File: src/rtl/nibble_serial_subtractor_pkg.sv
// Shared definitions for the nibble-serial subtractor.
// Provides the slice width, the FSM state type and the nibble index sizing helper.
package sub_pkg;

  localparam int SLICE_W = 4;

  typedef enum logic [1:0] {
    IDLE = 2'd0,
    BUSY = 2'd1,
    DONE = 2'd2
  } sub_state_t;

  // Index width for WIDTH/4 slices; a single slice still needs a 1-bit index.
  function automatic int idx_w(input int width);
    int n;
    n = width / SLICE_W;
    return (n <= 1) ? 1 : $clog2(n);
  endfunction

endpackage

File: src/rtl/nibble_serial_subtractor_csel_sub4.sv
// Combinational 4-bit carry-select subtract slice: both borrow-in cases are
// computed in parallel and the real borrow-in picks the result.
module csel_sub4
  import sub_pkg::*;
(
  input  logic [SLICE_W-1:0] x,
  input  logic [SLICE_W-1:0] y,
  input  logic               bin,
  output logic [SLICE_W-1:0] d,
  output logic               bout
);

  logic [SLICE_W:0] sum_b0;
  logic [SLICE_W:0] sum_b1;

  // x - y - bin == x + ~y + ~bin; the slice borrow is the inverted carry.
  always_comb begin
    sum_b0 = {1'b0, x} + {1'b0, ~y} + {{SLICE_W{1'b0}}, 1'b1};
    sum_b1 = {1'b0, x} + {1'b0, ~y};
  end

  always_comb begin
    d    = bin ? sum_b1[SLICE_W-1:0] : sum_b0[SLICE_W-1:0];
    bout = bin ? ~sum_b1[SLICE_W]    : ~sum_b0[SLICE_W];
  end

endmodule

File: src/rtl/nibble_serial_subtractor.sv
// Serial subtractor producing a - b one nibble per clock through a single
// shared carry-select slice, with valid/ready request and result ports.
module nibble_serial_subtractor
  import sub_pkg::*;
#(
  parameter int WIDTH = 16
) (
  input  logic             clk,
  input  logic             rst_n,
  input  logic             start_valid,
  output logic             start_ready,
  input  logic [WIDTH-1:0] a,
  input  logic [WIDTH-1:0] b,
  output logic             done_valid,
  input  logic             done_ready,
  output logic [WIDTH-1:0] diff,
  output logic             borrow_out,
  output logic             overflow
);

  localparam int N  = WIDTH / SLICE_W;
  localparam int IW = idx_w(WIDTH);
  localparam logic [IW-1:0] LAST = IW'(N - 1);

  if ((WIDTH % SLICE_W) != 0 || WIDTH < SLICE_W) begin : g_bad_width
    $error("WIDTH must be a positive multiple of 4");
  end

  sub_state_t state, nxt;

  logic [WIDTH-1:0]   a_q;
  logic [WIDTH-1:0]   b_q;
  logic [IW-1:0]      idx;
  logic               brw;
  logic [WIDTH-1:0]   diff_q;
  logic               bo_q;
  logic               ov_q;

  logic [IW+1:0]      base;
  logic [SLICE_W-1:0] sl_x;
  logic [SLICE_W-1:0] sl_y;
  logic [SLICE_W-1:0] sl_d;
  logic               sl_bout;
  logic               accept;
  logic               last;

  assign accept = (state == IDLE) && start_valid;
  assign last   = (idx == LAST);
  assign base   = {idx, 2'b00};
  assign sl_x   = a_q[base +: SLICE_W];
  assign sl_y   = b_q[base +: SLICE_W];

  csel_sub4 u_slice (
    .x    (sl_x),
    .y    (sl_y),
    .bin  (brw),
    .d    (sl_d),
    .bout (sl_bout)
  );

  always_comb begin
    nxt = state;
    case (state)
      IDLE:    if (start_valid)  nxt = BUSY;
      BUSY:    if (last)         nxt = DONE;
      DONE:    if (done_ready)   nxt = IDLE;
      default:                   nxt = IDLE;
    endcase
  end

  always_ff @(posedge clk or negedge rst_n) begin
    if (!rst_n) begin
      state  <= IDLE;
      idx    <= '0;
      brw    <= 1'b0;
      diff_q <= '0;
      bo_q   <= 1'b0;
      ov_q   <= 1'b0;
    end else begin
      state <= nxt;
      if (accept) begin
        idx <= '0;
        brw <= 1'b0;
      end else if (state == BUSY) begin
        diff_q[base +: SLICE_W] <= sl_d;
        brw                     <= sl_bout;
        idx                     <= idx + 1'b1;
        // Flags latch on the final slice, where sl_d holds the result MSB.
        if (last) begin
          bo_q <= sl_bout;
          ov_q <= (a_q[WIDTH-1] != b_q[WIDTH-1]) && (sl_d[SLICE_W-1] != a_q[WIDTH-1]);
        end
      end
    end
  end

  // Operands are only meaningful after capture, so they carry no reset.
  always_ff @(posedge clk) begin
    if (accept) begin
      a_q <= a;
      b_q <= b;
    end
  end

  assign start_ready = (state == IDLE);
  assign done_valid  = (state == DONE);
  assign diff        = diff_q;
  assign borrow_out  = bo_q;
  assign overflow    = ov_q;

endmodule

File: config.mk
export PLATFORM = ihp-sg13g2
export DESIGN_NAME = nibble_serial_subtractor
export DESIGN_NICKNAME = d
export VERILOG_FILES = /design/src/rtl/nibble_serial_subtractor_pkg.sv /design/src/rtl/nibble_serial_subtractor_csel_sub4.sv /design/src/rtl/nibble_serial_subtractor.sv
export SDC_FILE = /design/constraint.sdc
export NUM_CORES = 1
export LEC_CHECK = 0
export ABC_CLOCK_PERIOD_IN_PS = 5100
export BUFFER_PORTS_ARGS = -buffer_cell sg13g2_buf_2
export CAP_MARGIN = 20
export CORE_MARGIN = 20
export CORE_UTILIZATION = 59
export CTS_CLUSTER_SIZE = 7
export DETAILED_ROUTE_END_ITERATION = 6
export PLACE_DENSITY = 0.87
export REMOVE_ABC_BUFFERS = 1
export SETUP_SLACK_MARGIN = 0.05
export SLEW_MARGIN = 40
export SYNTH_ARGS = -nofsm -noshare
export SYNTH_HDL_FRONTEND = slang
export SYNTH_SLANG_ARGS = --single-unit
File: constraint.sdc
create_clock -name clk -period 5.1 [get_ports clk]
set_clock_uncertainty 0.05 [all_clocks]
set_input_delay 0.255 -clock clk [delete_from_list [all_inputs] [get_ports clk]]
set_output_delay 0.255 -clock clk [all_outputs]
set_load 0.01 [all_outputs]
# Word level (Yosys, flattened, before mapping)
# Index checks and enable logic that the tools add are counted.
dict set report totals {
  ff_bits 55
  input_bits 36
  output_inout_bits 20
  wordCells 46
}
dict set report classes {
  add_sub_neg 4
  n_eq_ne 8
  n_shift 4
  mux 11
  n_bitwise 4
  reduce_logical 7
}
# op n
set ops {}
lappend ops {{indexed part select 16 x 5 -> 4 bit} 2}
lappend ops {{bitwise mux 16 bit} 1}
lappend ops {{variable shift 4 x 6 -> 16 bit (first input constant)} 1}
lappend ops {{indexed part select 4 x 6 -> 16 bit} 1}
lappend ops {{two-way mux 2 bit} 5}
lappend ops {{negation 4 -> 6 bit} 1}
lappend ops {{one-hot mux 2 bit (3 select lines)} 1}
lappend ops {{AND reduction 3 bit} 2}
lappend ops {{adder 4 x 4 -> 5 bit} 1}
lappend ops {{adder 5 x 1 -> 5 bit (second input constant)} 1}
lappend ops {{== test 2 bit (second input constant)} 2}
lappend ops {{two-way mux 4 bit} 1}
lappend ops {{!= test 2 bit (second input constant)} 2}
lappend ops {{NOT 4 bit} 1}
lappend ops {{two-way mux 1 bit} 3}
lappend ops {{NOT 1 bit} 3}
lappend ops {{adder 2 x 1 -> 2 bit (second input constant)} 1}
lappend ops {{== test 2 x 1 -> 1 bit (second input constant)} 1}
lappend ops {{logical AND 1 bit} 2}
lappend ops {{logical NOT 2 bit} 1}
lappend ops {{!= test 1 bit} 2}
lappend ops {{!= test 2 x 1 -> 1 bit (second input constant)} 1}
lappend ops {{AND reduction 2 bit} 1}
lappend ops {{nonzero test 2 bit} 1}

# Longest topological paths before layout
# Gate-level depths: netlist of run 1.
dict set report logic_depth {
  word_depth 8
  depth_mapped 9
}

# By module
# A second synthesis of run 1 with hierarchy kept.
dict set report unflattened {
  hier_cells 187
  hier_area_um2 4644.8
}
# mod instances cells_per_inst area_each_um2
set modules_own_cells {}
lappend modules_own_cells {nibble_serial_subtractor 1 150 4269.3}
lappend modules_own_cells {csel_sub4 1 37 375.5}

# Least setup slack after synthesis of run 1
# No wires, ideal clock.
dict set report synth_path {
  path_kind {register to register}
  from {register idx[0]}
  to {register ov_q (netlist: overflow)}
  setup_ns 0.124
  arrival_ns 1.472
  path_slack_ns 3.454
  path_stages_with_launch 10
  n_path_buf 2
  cell_sequence {dfrbpq_1 -> buf_16 -> buf_16 -> mux4_1 -> nand2b_1 -> and2_1 -> a221oi_1 -> xnor2_1 -> mux2_1 -> a21oi_2}
}
dict set report synth_via {
  elab_chain_len 7
  word_cells_on_any_way 10
}
# element line_no
set synth_rtl {}
lappend synth_rtl {{start: declaration} nibble_serial_subtractor.sv:33} ;# logic [IW-1:0] idx;
lappend synth_rtl {{start signal: assignment} nibble_serial_subtractor.sv:87} ;# idx <= idx + 1'b1;
lappend synth_rtl {{indexed part select 16 x 5 -> 4 bit} nibble_serial_subtractor.sv:51} ;# assign sl_y = b_q[base +: SLICE_W];
lappend synth_rtl {{NOT 4 bit} {nibble_serial_subtractor_csel_sub4.sv:18, nibble_serial_subtractor_csel_sub4.sv:19}}
lappend synth_rtl {{adder 4 x 4 -> 5 bit} {nibble_serial_subtractor_csel_sub4.sv:18, nibble_serial_subtractor_csel_sub4.sv:19}}
lappend synth_rtl {{adder 5 x 1 -> 5 bit} nibble_serial_subtractor_csel_sub4.sv:18} ;# sum_b0 = {1'b0, x} + {1'b0, ~y} + {{SLICE_W{1'b0}}, 1'b1};
lappend synth_rtl {{two-way mux 4 bit} nibble_serial_subtractor_csel_sub4.sv:23} ;# d = bin ? sum_b1[SLICE_W-1:0] : sum_b0[SLICE_W-1:0];
lappend synth_rtl {{!= test 1 bit} nibble_serial_subtractor.sv:91} ;# ov_q <= (a_q[WIDTH-1] != b_q[WIDTH-1]) && (sl_d[SLICE_W-1] != a_q[WIDTH-1]);
lappend synth_rtl {{logical AND 1 bit} nibble_serial_subtractor.sv:91}
lappend synth_rtl {{end signal: assignment} nibble_serial_subtractor.sv:91}
lappend synth_rtl {{end: declaration} nibble_serial_subtractor.sv:37} ;# logic ov_q;
# Parallel ways exist; a longest one is shown, timed or not.
# A chain may end at the register's enable or synchronous reset.

# Final worst setup path of run 1
# Ends and elaborated chain as after synthesis.

==> results of run 1 <==
routing by layer:
layer	wire length, um	vias up
Metal1	-	854
Metal2	3906	657
Metal3	3195	12
Metal4	106	0
Metal5	0	-
Yosys cell counts, drive strengths merged:
library cell	instances	area (sq um)
nor2	5	36.29
and2	1	9.072
a221oi	1	14.52
xnor2	5	72.58
mux4	8	304.8
inv	6	32.66
nor4	1	21.77
a21oi	5	50.80
mux2	49	896.3
nor3	4	36.29
a22oi	1	10.85
tiehi	1	7.258
nor2b	4	36.29
o21ai	7	63.50
nand3	1	9.072
buf	7	159.7
nand2	6	43.55
nand2b	6	54.43
xor2	4	58.06
dfrbpq	55	2694
final cells by class:
type / count / area, sq um / share of cell area (%)
flip-flops and latches: 55 / 2694 / 49.90
clock inverters: 1 / 5.443 / 0.1008
tie cells: 32 / 232.2 / 4.301
repair buffers: 67 / 586.1 / 10.85
clock buffers: 9 / 130.6 / 2.419
multi-input cells: 108 / 1718 / 31.82
inverters: 6 / 32.66 / 0.6048
state kept, by name, summed over array words and instances, names as in the netlist:
name,flops
a_q,16
b_q,16
borrow_out,1
brw,1
diff,16
idx,2
overflow,1
state,2
critical path, delay by kind of cell, from the launching register on:
| family | cells | cell delay [ns] |
|---|---|---|
| AOI/OAI and AO/OA | 1 | 0.07 |
| xor gates and xnor gates | 3 | 0.49 |
| buffers and inverters | 2 | 0.49 |
| DFF | 1 | 0.18 |
| muxes | 2 | 0.56 |
| and+or+nand+nor | 1 | 0.20 |
metrics by stage:
step	setup WS (ns)	hold slack (ns)	cell area (sq um)	cells	util [%]
5_1_grt	2.836	0.1402	5400	278	73.92
2_1_floorplan	3.276	0.2489	4678	201	-
3_3_place_gp	3.011	0.2497	5264	268	72.06
4_1_cts	2.935	0.1536	5400	278	73.92
3_5_place_dp	2.937	0.2601	5264	268	72.06
6_report	2.936	0.1603	5400	278	73.92
worst max-delay path by stage:
stage	end	from
detailed placement	overflow$_DFFE_PN0P_	idx[0]$_DFFE_PN0P_
global route	overflow$_DFFE_PN0P_	idx[0]$_DFFE_PN0P_
global placement	overflow$_DFFE_PN0P_	idx[0]$_DFFE_PN0P_
CTS	overflow$_DFFE_PN0P_	idx[0]$_DFFE_PN0P_
floorplan	overflow$_DFFE_PN0P_	idx[0]$_DFFE_PN0P_
finish	overflow$_DFFE_PN0P_	idx[0]$_DFFE_PN0P_
logic make-up after synthesis:
logic type / count (synthesis) / synth area share [%]
AOI/OAI and AO/OA: 14 / 3.028
muxes: 57 / 26.04
other: 1 / 0.1574
DFF: 55 / 58.42
xor gates and xnor gates: 9 / 2.832
buffers and inverters: 13 / 4.170
and+or+nand+nor: 28 / 5.350
==> summary.log, run 1 <==
qor: status.run_status completed
qor: sta.slew_headroom 83.95%
qor: clock_tree.tritoncts_clock_tree done
qor: floorplan.placement_rows 22
qor: setup_path.arrival 2.23 ns
qor: setup_path.reg2regPathDepth 9
qor: setup_path.regToRegStartpoint idx[0]$_DFFE_PN0P_
qor: clock_tree.worst_setup_hold_path_clk_slew 0.05 ns
qor: synthesis.post_synth.cell_area_avg 26.06 sq um
qor: setup_path.timing.setup.critical_path_class flop to flop
qor: finish.layout.nets 315
qor: route.remaining_drc_errors 0
qor: global_routing.grt_antenna_before_repair 0
qor: finish.fill_cells 313
qor: placement.io_buffer_count 55
qor: floorplan.num_tap_cells 0
qor: setup_path.path_max_fanout 8
qor: floorplan.design.portCount 56
qor: clock_tree.clkLatencyLatePin 0.23 ns
qor: clock_tree.post_cts.resized_instances 0
qor: clock_tree.cts_htree_levels 3
qor: min_path.hold_depth 2
qor: route.routedWlPerCell 25.93 um
qor: route.vias 1,523
qor: clock_tree.cts_buffer_depth 2
qor: global_routing.grt_first_pass_wirelength 10.92 mm
qor: floorplan.core-area 0.007305 sq mm
qor: min_path.hold_path.class input port to flop
qor: route.drt-total-wl 7.208 mm
qor: global_routing.gr-max-usage-layer Metal2
qor: floorplan.floorplan.initialDensity 63.14%
qor: global_routing.globalRoutemetal2Util 15.32%
qor: clock_tree.cts.repair_timing.setup_buffer_count 0
qor: setup_path.cp_slowest_stage_delay 0.34 ns
qor: global_routing.grt.total_usage 6.222%
qor: placement.dp.final_hpwl 6.054 mm
qor: clock_tree.cts_inserted_buffers 9
qor: finish.n_antenna_cell 0
qor: finish.post_route_cells_drive_above_1_share 25.18%
qor: global_routing.gr-total-overflow 0
qor: floorplan.die-width 128.4 um
qor: route.drt_iter0_drc 40
qor: synthesis.yosys.cell_types.count 24
qor: route.first_pass_iters 4
qor: sta.timing_max_transition_violations_final 0
qor: setup_path.required_time_at_the_worst_slack_endpoint 5.16 ns
qor: job.max_cap_viol_count 0
qor: route.detail_route.vias_per_cell 5.478
qor: synthesis.count_of_mapped_cells_out_of_synthesis 177
qor: synthesis.seq_area_frac_synth 58.42%
qor: sta.transition_time_at_the_pin_with_the_least_slew_margin 0.4024 ns
qor: global_routing.first_global_vias 1,660
qor: setup_path.critPathLaunchType flop
qor: finish.area_delta_synth_final 17.07%
qor: clock_tree.cts_num_sinks 55
qor: sta.unrepaired_setup_endpoints_after_global_routing false
qor: sta.final.min_clock_period 2.164 ns
qor: setup_path.worst_reg_to_reg_setup_slack 2.94 ns
qor: route.final_antenna_net_count 0
qor: global_routing.grt_start_max_net_pins 9
qor: setup_path.critPathSlowestCell sg13g2_mux4_1
qor: synthesis.ys_ff_latch 55
qor: clock_tree.cts_hold_repair.buffers 0
qor: synthesis.synth.cell_area 0.004612 sq mm
qor: floorplan.die_area 0.01649 sq mm
qor: clock_tree.clock_tree.root_cell sg13g2_buf_4
qor: synthesis.synth.yosys.warnings 1
qor: min_path.worst_hold_endpoint a_q[4]$_DFFE_PP_
qor: sta.hold_violations 0
qor: setup_path.regToRegEndpoint overflow$_DFFE_PN0P_
qor: global_routing.grtUsagemetal3 9.991%
qor: sta.setup_violations 0
qor: setup_path.crit_chain buf_1 -> buf_1 -> mux4_1 -> xor2_1 -> nor4_2 -> xnor2_1 -> xnor2_1 -> mux2_1 -> a21oi_2
qor: setup_path.critPathCaptureType flop
qor: global_routing.globalRoutemetal4Util 0.2317%
qor: min_path.timing.hold.worst.start a[4]
qor: finish.layout.cells.most_common_list 55 x sg13g2_dfrbpq_1, 55 x sg13g2_buf_2, 45 x sg13g2_mux2_1, 32 x sg13g2_tiehi, 12 x sg13g2_buf_1
qor: sta.fmaxAchievable 462.2 MHz
qor: floorplan.die_h 128.4 um
qor: sta.fin_setup_tns 0 ns
qor: placement.final_weighted_congestion_in_routability_driven_placement 0.5225
qor: sta.max_fanout_violation_count 0
qor: sta.final_min_period_over_clock_period 42.43%
Power of run 1 is left out: the tool's default activity adds up to more than one toggle a clock period on the data nets, which glitch-free logic cannot reach.
==> run 2, diff against run 1 <==
--- a/config.mk
+++ b/config.mk
@@ -5,14 +5,14 @@
 export SDC_FILE = /design/constraint.sdc
 export NUM_CORES = 1
 export LEC_CHECK = 0
-export ABC_CLOCK_PERIOD_IN_PS = 5100
+export ABC_CLOCK_PERIOD_IN_PS = 1800
 export BUFFER_PORTS_ARGS = -buffer_cell sg13g2_buf_2
 export CAP_MARGIN = 20
 export CORE_MARGIN = 20
-export CORE_UTILIZATION = 59
+export CORE_UTILIZATION = 49
 export CTS_CLUSTER_SIZE = 7
 export DETAILED_ROUTE_END_ITERATION = 6
-export PLACE_DENSITY = 0.87
+export PLACE_DENSITY = 0.77
 export REMOVE_ABC_BUFFERS = 1
 export SETUP_SLACK_MARGIN = 0.05
 export SLEW_MARGIN = 40
==> constraint.sdc (replaced) <==
create_clock -name clk -period 1.8 [get_ports clk]
set_clock_uncertainty 0.05 [all_clocks]
set_input_delay 0.09 -clock clk [delete_from_list [all_inputs] [get_ports clk]]
set_output_delay 0.09 -clock clk [all_outputs]
set_load 0.01 [all_outputs]
==> run 2 against run 1 <==
Compared with the run above: core utilization fell by 5.1 points; routed wire length rose by 5.7%; fmax rose by 31%; flip-flop and latch count did not move; first-iteration DRC count grew 73%; register-to-register slack got worse by 2.8 ns; setup slack got worse by 2.8 ns; via count increased by 8.4%; clock-buffer cell count did not move; global-route usage fell by 0.54 points; non-clock buffer count increased by 41; critical endpoint unchanged; largest cell class unchanged; highest routed layer unchanged.
==> summary.log, run 2 (same netlist as run 1, synthesis figures left out) <==
qor: setup_path.worst_setup_path_endpoint overflow$_DFFE_PN0P_ [unchanged]
qor: setup_path.cp_slowest_stage_delay 0.27 ns [was 0.34 ns]
qor: route.detail_route.vias_per_cell 5.176 [was 5.478]
qor: setup_path.required_time_at_the_worst_slack_endpoint 1.86 ns [was 5.16 ns]
qor: sta.fmaxAchievable 606.1 MHz [was 462.2 MHz]
qor: placement.dp.final_hpwl 5.795 mm [was 6.054 mm]
qor: floorplan.die_area 0.01877 sq mm [was 0.01649 sq mm]
qor: clock_tree.tritoncts_clock_tree done [unchanged]
qor: floorplan.num_tap_cells 0 [unchanged]
qor: sta.final_min_period_over_clock_period 91.66% [was 42.43%]
qor: setup_path.worstSetupStartpoint idx[0]$_DFFE_PN0P_ [unchanged]
qor: global_routing.grt_start_max_net_pins 9 [unchanged]
qor: setup_path.regToRegEndpoint overflow$_DFFE_PN0P_ [unchanged]
qor: sta.timing_max_transition_violations_final 0 [unchanged]
qor: setup_path.timing.setup.critical_path_class flop to flop [unchanged]
qor: placement.final_weighted_congestion_in_routability_driven_placement 0.5227 [was 0.5225]
qor: finish.layout.nets 356 [was 315]
qor: global_routing.first_global_vias 1,824 [was 1,660]
qor: finish.leading_cell_type_in_the_layout_fill_and_taps_excluded sg13g2_buf_2
qor: global_routing.grt_antenna_before_repair 0 [unchanged]
qor: finish.n_antenna_cell 0 [unchanged]
qor: min_path.hold_path.class input port to flop [unchanged]
qor: floorplan.die_h 137.0 um [was 128.4 um]
qor: sta.post-route-worst-setup-slack 0.1501 ns [was 2.936 ns]
qor: setup_path.regToRegStartpoint idx[0]$_DFFE_PN0P_ [unchanged]
qor: setup_path.worst_reg_to_reg_setup_slack 0.15 ns [was 2.94 ns]
qor: global_routing.grt.total_usage 5.681% [was 6.222%]
qor: setup_path.critPathSlowestCell sg13g2_mux4_1 [unchanged]
qor: sta.max_fanout_violation_count 0 [unchanged]
qor: sta.slew_headroom 83.74% [was 83.95%]
qor: finish.fill_cells 378 [was 313]
qor: clock_tree.cts_buffer_depth 2 [unchanged]
qor: setup_path.path_buf_inv 1 [was 2]
qor: floorplan.floorplan.initialDensity 52.69% [was 63.14%]
qor: global_routing.grt_first_pass_wirelength 11.87 mm [was 10.92 mm]
qor: route.vias 1,651 [was 1,523]
qor: setup_path.crit_chain buf_8 -> mux4_1 -> nand2b_1 -> and2_1 -> a221oi_1 -> xnor2_1 -> mux2_1 -> a21oi_2 [was buf_1 -> buf_1 -> mux4_1 -> xor2_1 -> nor4_2 -> xnor2_1 -> xnor2_1 -> mux2_1 -> a21oi_2]
qor: clock_tree.clkLatencyLatePin 0.23 ns [about the same]
qor: clock_tree.cts_num_sinks 55 [unchanged]
qor: route.first_pass_iters 4 [unchanged]
qor: job.max_cap_viol_count 0 [unchanged]
qor: status.run_status completed [unchanged]
qor: clock_tree.worst_setup_hold_path_clk_slew 0.05 ns [about the same]
qor: floorplan.core-area 0.008753 sq mm [was 0.007305 sq mm]
qor: route.routedWlPerCell 23.88 um [was 25.93 um]
qor: clock_tree.clock_tree.root_cell sg13g2_buf_4 [unchanged]
qor: setup_path.arrival 1.71 ns [was 2.23 ns]
qor: sta.setup_violations 0 [unchanged]
qor: finish.layout.cells.most_common_list 56 x sg13g2_buf_2, 53 x sg13g2_dfrbpq_1, 45 x sg13g2_mux2_1, 34 x sg13g2_dlygate4sd3_1, 32 x sg13g2_tiehi [was 55 x sg13g2_dfrbpq_1, 55 x sg13g2_buf_2, 45 x sg13g2_mux2_1, 32 x sg13g2_tiehi, 12 x sg13g2_buf_1]
qor: sta.hold_violations 0 [unchanged]
qor: finish.post_route_cells_drive_above_1_share 23.20% [was 25.18%]
qor: route.drt_iter0_drc 69 [was 40]
qor: setup_path.reg2regPathDepth 8 [was 9]
qor: setup_path.critPathCaptureType flop [unchanged]
qor: clock_tree.cts_inserted_buffers 9 [unchanged]
qor: sta.final.min_clock_period 1.650 ns [was 2.164 ns]
qor: sta.unrepaired_setup_endpoints_after_global_routing false [unchanged]
qor: route.drt-total-wl 7.617 mm [was 7.208 mm]
qor: setup_path.critPathLaunchType flop [unchanged]
qor: clock_tree.cts_htree_levels 3 [unchanged]
qor: finish.multi_input_area 0.001718 sq mm [unchanged]
qor: placement.io_buffer_count 55 [unchanged]
qor: finish.sequential_cell_area 0.002698 sq mm [was 0.002694 sq mm]
qor: floorplan.design.portCount 56 [unchanged]
qor: route.final_antenna_net_count 0 [unchanged]
qor: floorplan.die-width 137.0 um [was 128.4 um]
qor: setup_path.path_depth 8 [was 9]
qor: sta.fin_setup_tns 0 ns [unchanged]
qor: placement.place_worst_setup_slack 0.1094 ns [was 2.937 ns]
qor: placement.dp.cells 268 [unchanged]
qor: setup_path.path_max_fanout 6 [was 8]
qor: route.remaining_drc_errors 0 [unchanged]
qor: floorplan.placement_rows 24 [was 22]
qor: sta.transition_time_at_the_pin_with_the_least_slew_margin 0.4077 ns [was 0.4024 ns]
qor: global_routing.gr-total-overflow 0 [unchanged]
qor: finish.area_delta_synth_final 30.68% [was 17.07%]
qor: finish.finalNonFillerCells 319 [was 278]
qor: setup_path.top_cell_family_by_delay_on_the_critical_path multiplexers [unchanged]
==> run 2: how the worst min path moves through the flow <==
stage	startpoint	endpoint	slack (ns)	cells past startpoint
floorplan	rst_n	borrow_out$_DFFE_PN0P_	0.14	0
global placement	a[14]	a_q[14]$_DFFE_PP_	0.23	2
detailed placement	a[2]	a_q[2]$_DFFE_PP_	0.23	2
CTS	rst_n	diff[6]$_DFFE_PN0P_	0.0001	1
global route	start_valid	state[0]$_DFFE_PN0P_	0.12	3
finish	start_valid	state[0]$_DFFE_PN0P_	0.12	3
==> run 2: what timing repair did <==
item                                    CTS  global route
hold endpoints to repair                 32             5
setup buffers                             0             7
hold buffers                             32             2
endpoints found under the setup margin    0             7
resized for setup                         0             2
==> run 2: area by class of cell <==
cell class	instances	share of cell area [%]
multi-input combinational	108	28.51
inverter	6	0.5418
sequential	55	44.76
clock inverter	1	0.09031
tie	32	3.853
timing repair buffer	108	20.08
clock buffer	9	2.167
==> run 2: per-layer routing <==
| layer | track usage, % | routed length, um | up-vias |
|---|---|---|---|
| Metal5 | 0 | 0 | - |
| Metal4 | 0 | 119 | 0 |
| Metal3 | 9.121 | 3395 | 19 |
| Metal2 | 14.22 | 4102 | 694 |
| Metal1 | - | - | 938 |
==> run 2: stage by stage <==
step	utilization, %	hold WS (ns)	area, sq um
3_5_place_dp	60.34	0.2328	5282
3_3_place_gp	60.34	0.2312	5282
5_1_grt	68.86	0.1164	6027
4_1_cts	67.87	0.0001167	5940
2_1_floorplan	-	0.1370	4678
6_report	68.86	0.1216	6027
==> run 2: worst register-to-register path, stage delays in order, from the launching register on <==
cell and delay (ns):
sg13g2_dfrbpq_2 0.21, sg13g2_buf_8 0.09, sg13g2_mux4_1 0.27, sg13g2_nand2b_1 0.12, sg13g2_and2_1 0.09, sg13g2_a221oi_1 0.24, sg13g2_xnor2_1 0.19, sg13g2_mux2_1 0.21
sg13g2_a21oi_2 0.07
Power of run 2 is left out for the same reason.
==> run 3, diff against run 2 <==
--- a/config.mk
+++ b/config.mk
@@ -5,7 +5,7 @@
 export SDC_FILE = /design/constraint.sdc
 export NUM_CORES = 1
 export LEC_CHECK = 0
-export ABC_CLOCK_PERIOD_IN_PS = 1800
+export ABC_CLOCK_PERIOD_IN_PS = 1390
 export BUFFER_PORTS_ARGS = -buffer_cell sg13g2_buf_2
 export CAP_MARGIN = 20
 export CORE_MARGIN = 20
==> constraint.sdc (replaced) <==
create_clock -name clk -period 1.39 [get_ports clk]
set_clock_uncertainty 0.05 [all_clocks]
set_input_delay 0.139 -clock clk [delete_from_list [all_inputs] [get_ports clk]]
set_output_delay 0.139 -clock clk [all_outputs]
set_load 0.01 [all_outputs]
==> run 3 against run 2 <==
Compared with the run above: routed wire length decreased by 1.8%; the flow now finishes with violations (negative setup slack); worst hold slack worse by 0.078 ns; final cell count fell by 3.1%; fmax rose by 3.0%; core utilization shrank 4.1 points; global-route usage barely moved; largest cell class unchanged.
==> summary.log, run 3 (same netlist as run 1, synthesis figures left out) <==
qor: route.routedWlPerCell 24.20 um [was 23.88 um]
qor: setup_path.path_max_fanout 6 [unchanged]
qor: sta.max_fanout_violation_count 0 [unchanged]
qor: floorplan.die-width 137.0 um [unchanged]
qor: global_routing.first_global_vias 1,775 [was 1,824]
qor: finish.finalNonFillerCells 309 [was 319]
qor: clock_tree.cts_num_sinks 55 [unchanged]
qor: clock_tree.tritoncts_clock_tree done [unchanged]
qor: finish.fill_cells 424 [was 378]
qor: global_routing.gr-total-overflow 0 [unchanged]
qor: sta.final.min_clock_period 1.602 ns [was 1.650 ns]
qor: placement.io_buffer_count 55 [unchanged]
qor: setup_path.required_time_at_the_worst_slack_endpoint 1.45 ns [was 1.86 ns]
qor: global_routing.grt.total_usage 5.655% [was 5.681%]
qor: clock_tree.cts_inserted_buffers 9 [unchanged]
qor: floorplan.design.portCount 56 [unchanged]
qor: status.violations negative setup slack
qor: floorplan.floorplan.initialDensity 52.69% [unchanged]
qor: route.final_antenna_net_count 0 [unchanged]
qor: clock_tree.clock_tree.root_cell sg13g2_buf_4 [unchanged]
qor: sta.transition_time_at_the_pin_with_the_least_slew_margin 0.2763 ns [was 0.4077 ns]
qor: sta.timing_max_transition_violations_final 0 [unchanged]
qor: status.run_status complete, but fails checks [was completed]
qor: setup_path.reg2regPathDepth 8 [unchanged]
qor: route.drt-total-wl 7.479 mm [was 7.617 mm]
qor: placement.dp.cells 294 [was 268]
qor: clock_tree.clkLatencyLatePin 0.23 ns [about the same]
qor: placement.dp.final_hpwl 6.196 mm [was 5.795 mm]
qor: setup_path.worstSetupStartpoint idx[0]$_DFFE_PN0P_ [unchanged]
qor: route.remaining_drc_errors 0 [unchanged]
qor: finish.n_antenna_cell 0 [unchanged]
qor: finish.post_route_cells_drive_above_1_share 26.21% [was 23.20%]
qor: global_routing.grt_antenna_before_repair 0 [unchanged]
qor: global_routing.grt_first_pass_wirelength 11.81 mm [was 11.87 mm]
qor: route.first_pass_iters 4 [unchanged]
qor: route.vias 1,602 [was 1,651]
qor: setup_path.timing.setup.critical_path_class flop to flop [unchanged]
qor: setup_path.regToRegEndpoint overflow$_DFFE_PN0P_ [unchanged]
qor: sta.post-route-worst-setup-slack -0.2118 ns [was 0.1501 ns]
qor: floorplan.die_h 137.0 um [unchanged]
qor: finish.layout.nets 346 [was 356]
qor: clock_tree.cts_htree_levels 3 [unchanged]
qor: route.detail_route.vias_per_cell 5.184 [was 5.176]
qor: floorplan.placement_rows 24 [unchanged]
qor: setup_path.arrival 1.66 ns [was 1.71 ns]
qor: setup_path.critPathCaptureType flop [unchanged]
qor: clock_tree.cts_buffer_depth 2 [unchanged]
qor: setup_path.worst_reg_to_reg_setup_slack -0.21 ns [was 0.15 ns]
qor: finish.leading_cell_type_in_the_layout_fill_and_taps_excluded sg13g2_buf_2 [unchanged]
qor: setup_path.regToRegStartpoint idx[0]$_DFFE_PN0P_ [unchanged]
qor: floorplan.core-area 0.008753 sq mm [unchanged]
qor: sta.hold_violations 0 [unchanged]
qor: setup_path.worst_setup_path_endpoint overflow$_DFFE_PN0P_ [unchanged]
qor: route.drt_iter0_drc 77 [was 69]
qor: floorplan.die_area 0.01877 sq mm [unchanged]
qor: finish.layout.cells.most_common_list 62 x sg13g2_buf_2, 54 x sg13g2_dfrbpq_1, 45 x sg13g2_mux2_1, 35 x sg13g2_buf_1, 32 x sg13g2_tiehi [was 56 x sg13g2_buf_2, 53 x sg13g2_dfrbpq_1, 45 x sg13g2_mux2_1, 34 x sg13g2_dlygate4sd3_1, 32 x sg13g2_tiehi]
qor: sta.setup_violations 15 [was 0]
qor: clock_tree.worst_setup_hold_path_clk_slew 0.05 ns [about the same]
qor: finish.area_delta_synth_final 22.86% [was 30.68%]
qor: sta.final_min_period_over_clock_period 115.2% [was 91.66%]
qor: floorplan.num_tap_cells 0 [unchanged]
qor: global_routing.grt_start_max_net_pins 9 [unchanged]
qor: job.max_cap_viol_count 0 [unchanged]
qor: min_path.hold_path.class input port to flop [unchanged]
qor: sta.slew_headroom 88.98% [was 83.74%]
qor: placement.final_weighted_congestion_in_routability_driven_placement 0.5290 [was 0.5227]
qor: sta.fmaxAchievable 624.3 MHz [was 606.1 MHz]
qor: setup_path.critPathLaunchType flop [unchanged]
qor: sta.unrepaired_setup_endpoints_after_global_routing true [was false]
==> run 3: final cells by class <==
class	instances	area, sq um	share of cell area, %
Sequential cell	55	2696	47.58
Clock inverter	1	5.443	0.09606
Timing Repair Buffer	98	840.1	14.83
Clock buffer	9	130.6	2.305
Tie cell	32	232.2	4.099
Multi-Input combinational cell	108	1729	30.52
Inverter	6	32.66	0.5764
==> run 3: through the flow <==
step	utilization (%)	area (sq um)	setup TNS, ns	hold WS (ns)	setup WS [ns]
4_1_cts	64.64	5657	-1.476	0.03445	-0.1940
5_1_grt	64.74	5666	-3.129	0.01999	-0.3057
6_report	64.74	5666	-1.693	0.04375	-0.2118
3_3_place_gp	62.58	5478	-1.173	0.2516	-0.1422
3_5_place_dp	62.58	5478	-1.913	0.2526	-0.2054
2_1_floorplan	-	4678	-6.481	0.1860	-0.4341
==> run 3: per-layer routing <==
metal	global-route usage [%]	wire, um	vias to the layer above
Metal4	0	27	0
Metal3	9.378	3457	7
Metal2	13.75	3995	679
Metal5	0	0	-
Metal1	-	-	916
==> run 3: worst min-delay path by stage <==
stage                                  end                    from  slack (ns)  cells after the start
floorplan           borrow_out$_DFFE_PN0P_                   rst_n        0.19                      0
global placement    borrow_out$_DFFE_PN0P_  borrow_out$_DFFE_PN0P_        0.25                      2
detailed placement  borrow_out$_DFFE_PN0P_  borrow_out$_DFFE_PN0P_        0.25                      2
CTS                       a_q[8]$_DFFE_PP_                    a[8]        0.03                      2
global route              b_q[4]$_DFFE_PP_                    b[4]        0.02                      2
finish                    a_q[8]$_DFFE_PP_                    a[8]        0.04                      2
==> run 3: worst max-delay path, cell delays in order (launching register included) <==
cell and delay [ns]:
sg13g2_dfrbpq_2 0.20, sg13g2_buf_8 0.09, sg13g2_mux4_1 0.24, sg13g2_xor2_1 0.13
sg13g2_nor4_2 0.19, sg13g2_xnor2_1 0.14, sg13g2_xnor2_1 0.15, sg13g2_mux2_1 0.21
sg13g2_a21oi_2 0.07
==> run 3: timing repair <==
action | 4_1_cts | 5_1_grt
hold buffers | 0 | 0
cloned | 0 | 0
endpoints found under the setup margin | 19 | 19
setup buffers | 4 | 3
pin swaps | 8 | 9
gates resized for setup | 3 | 1
Power of run 3 is left out for the same reason.
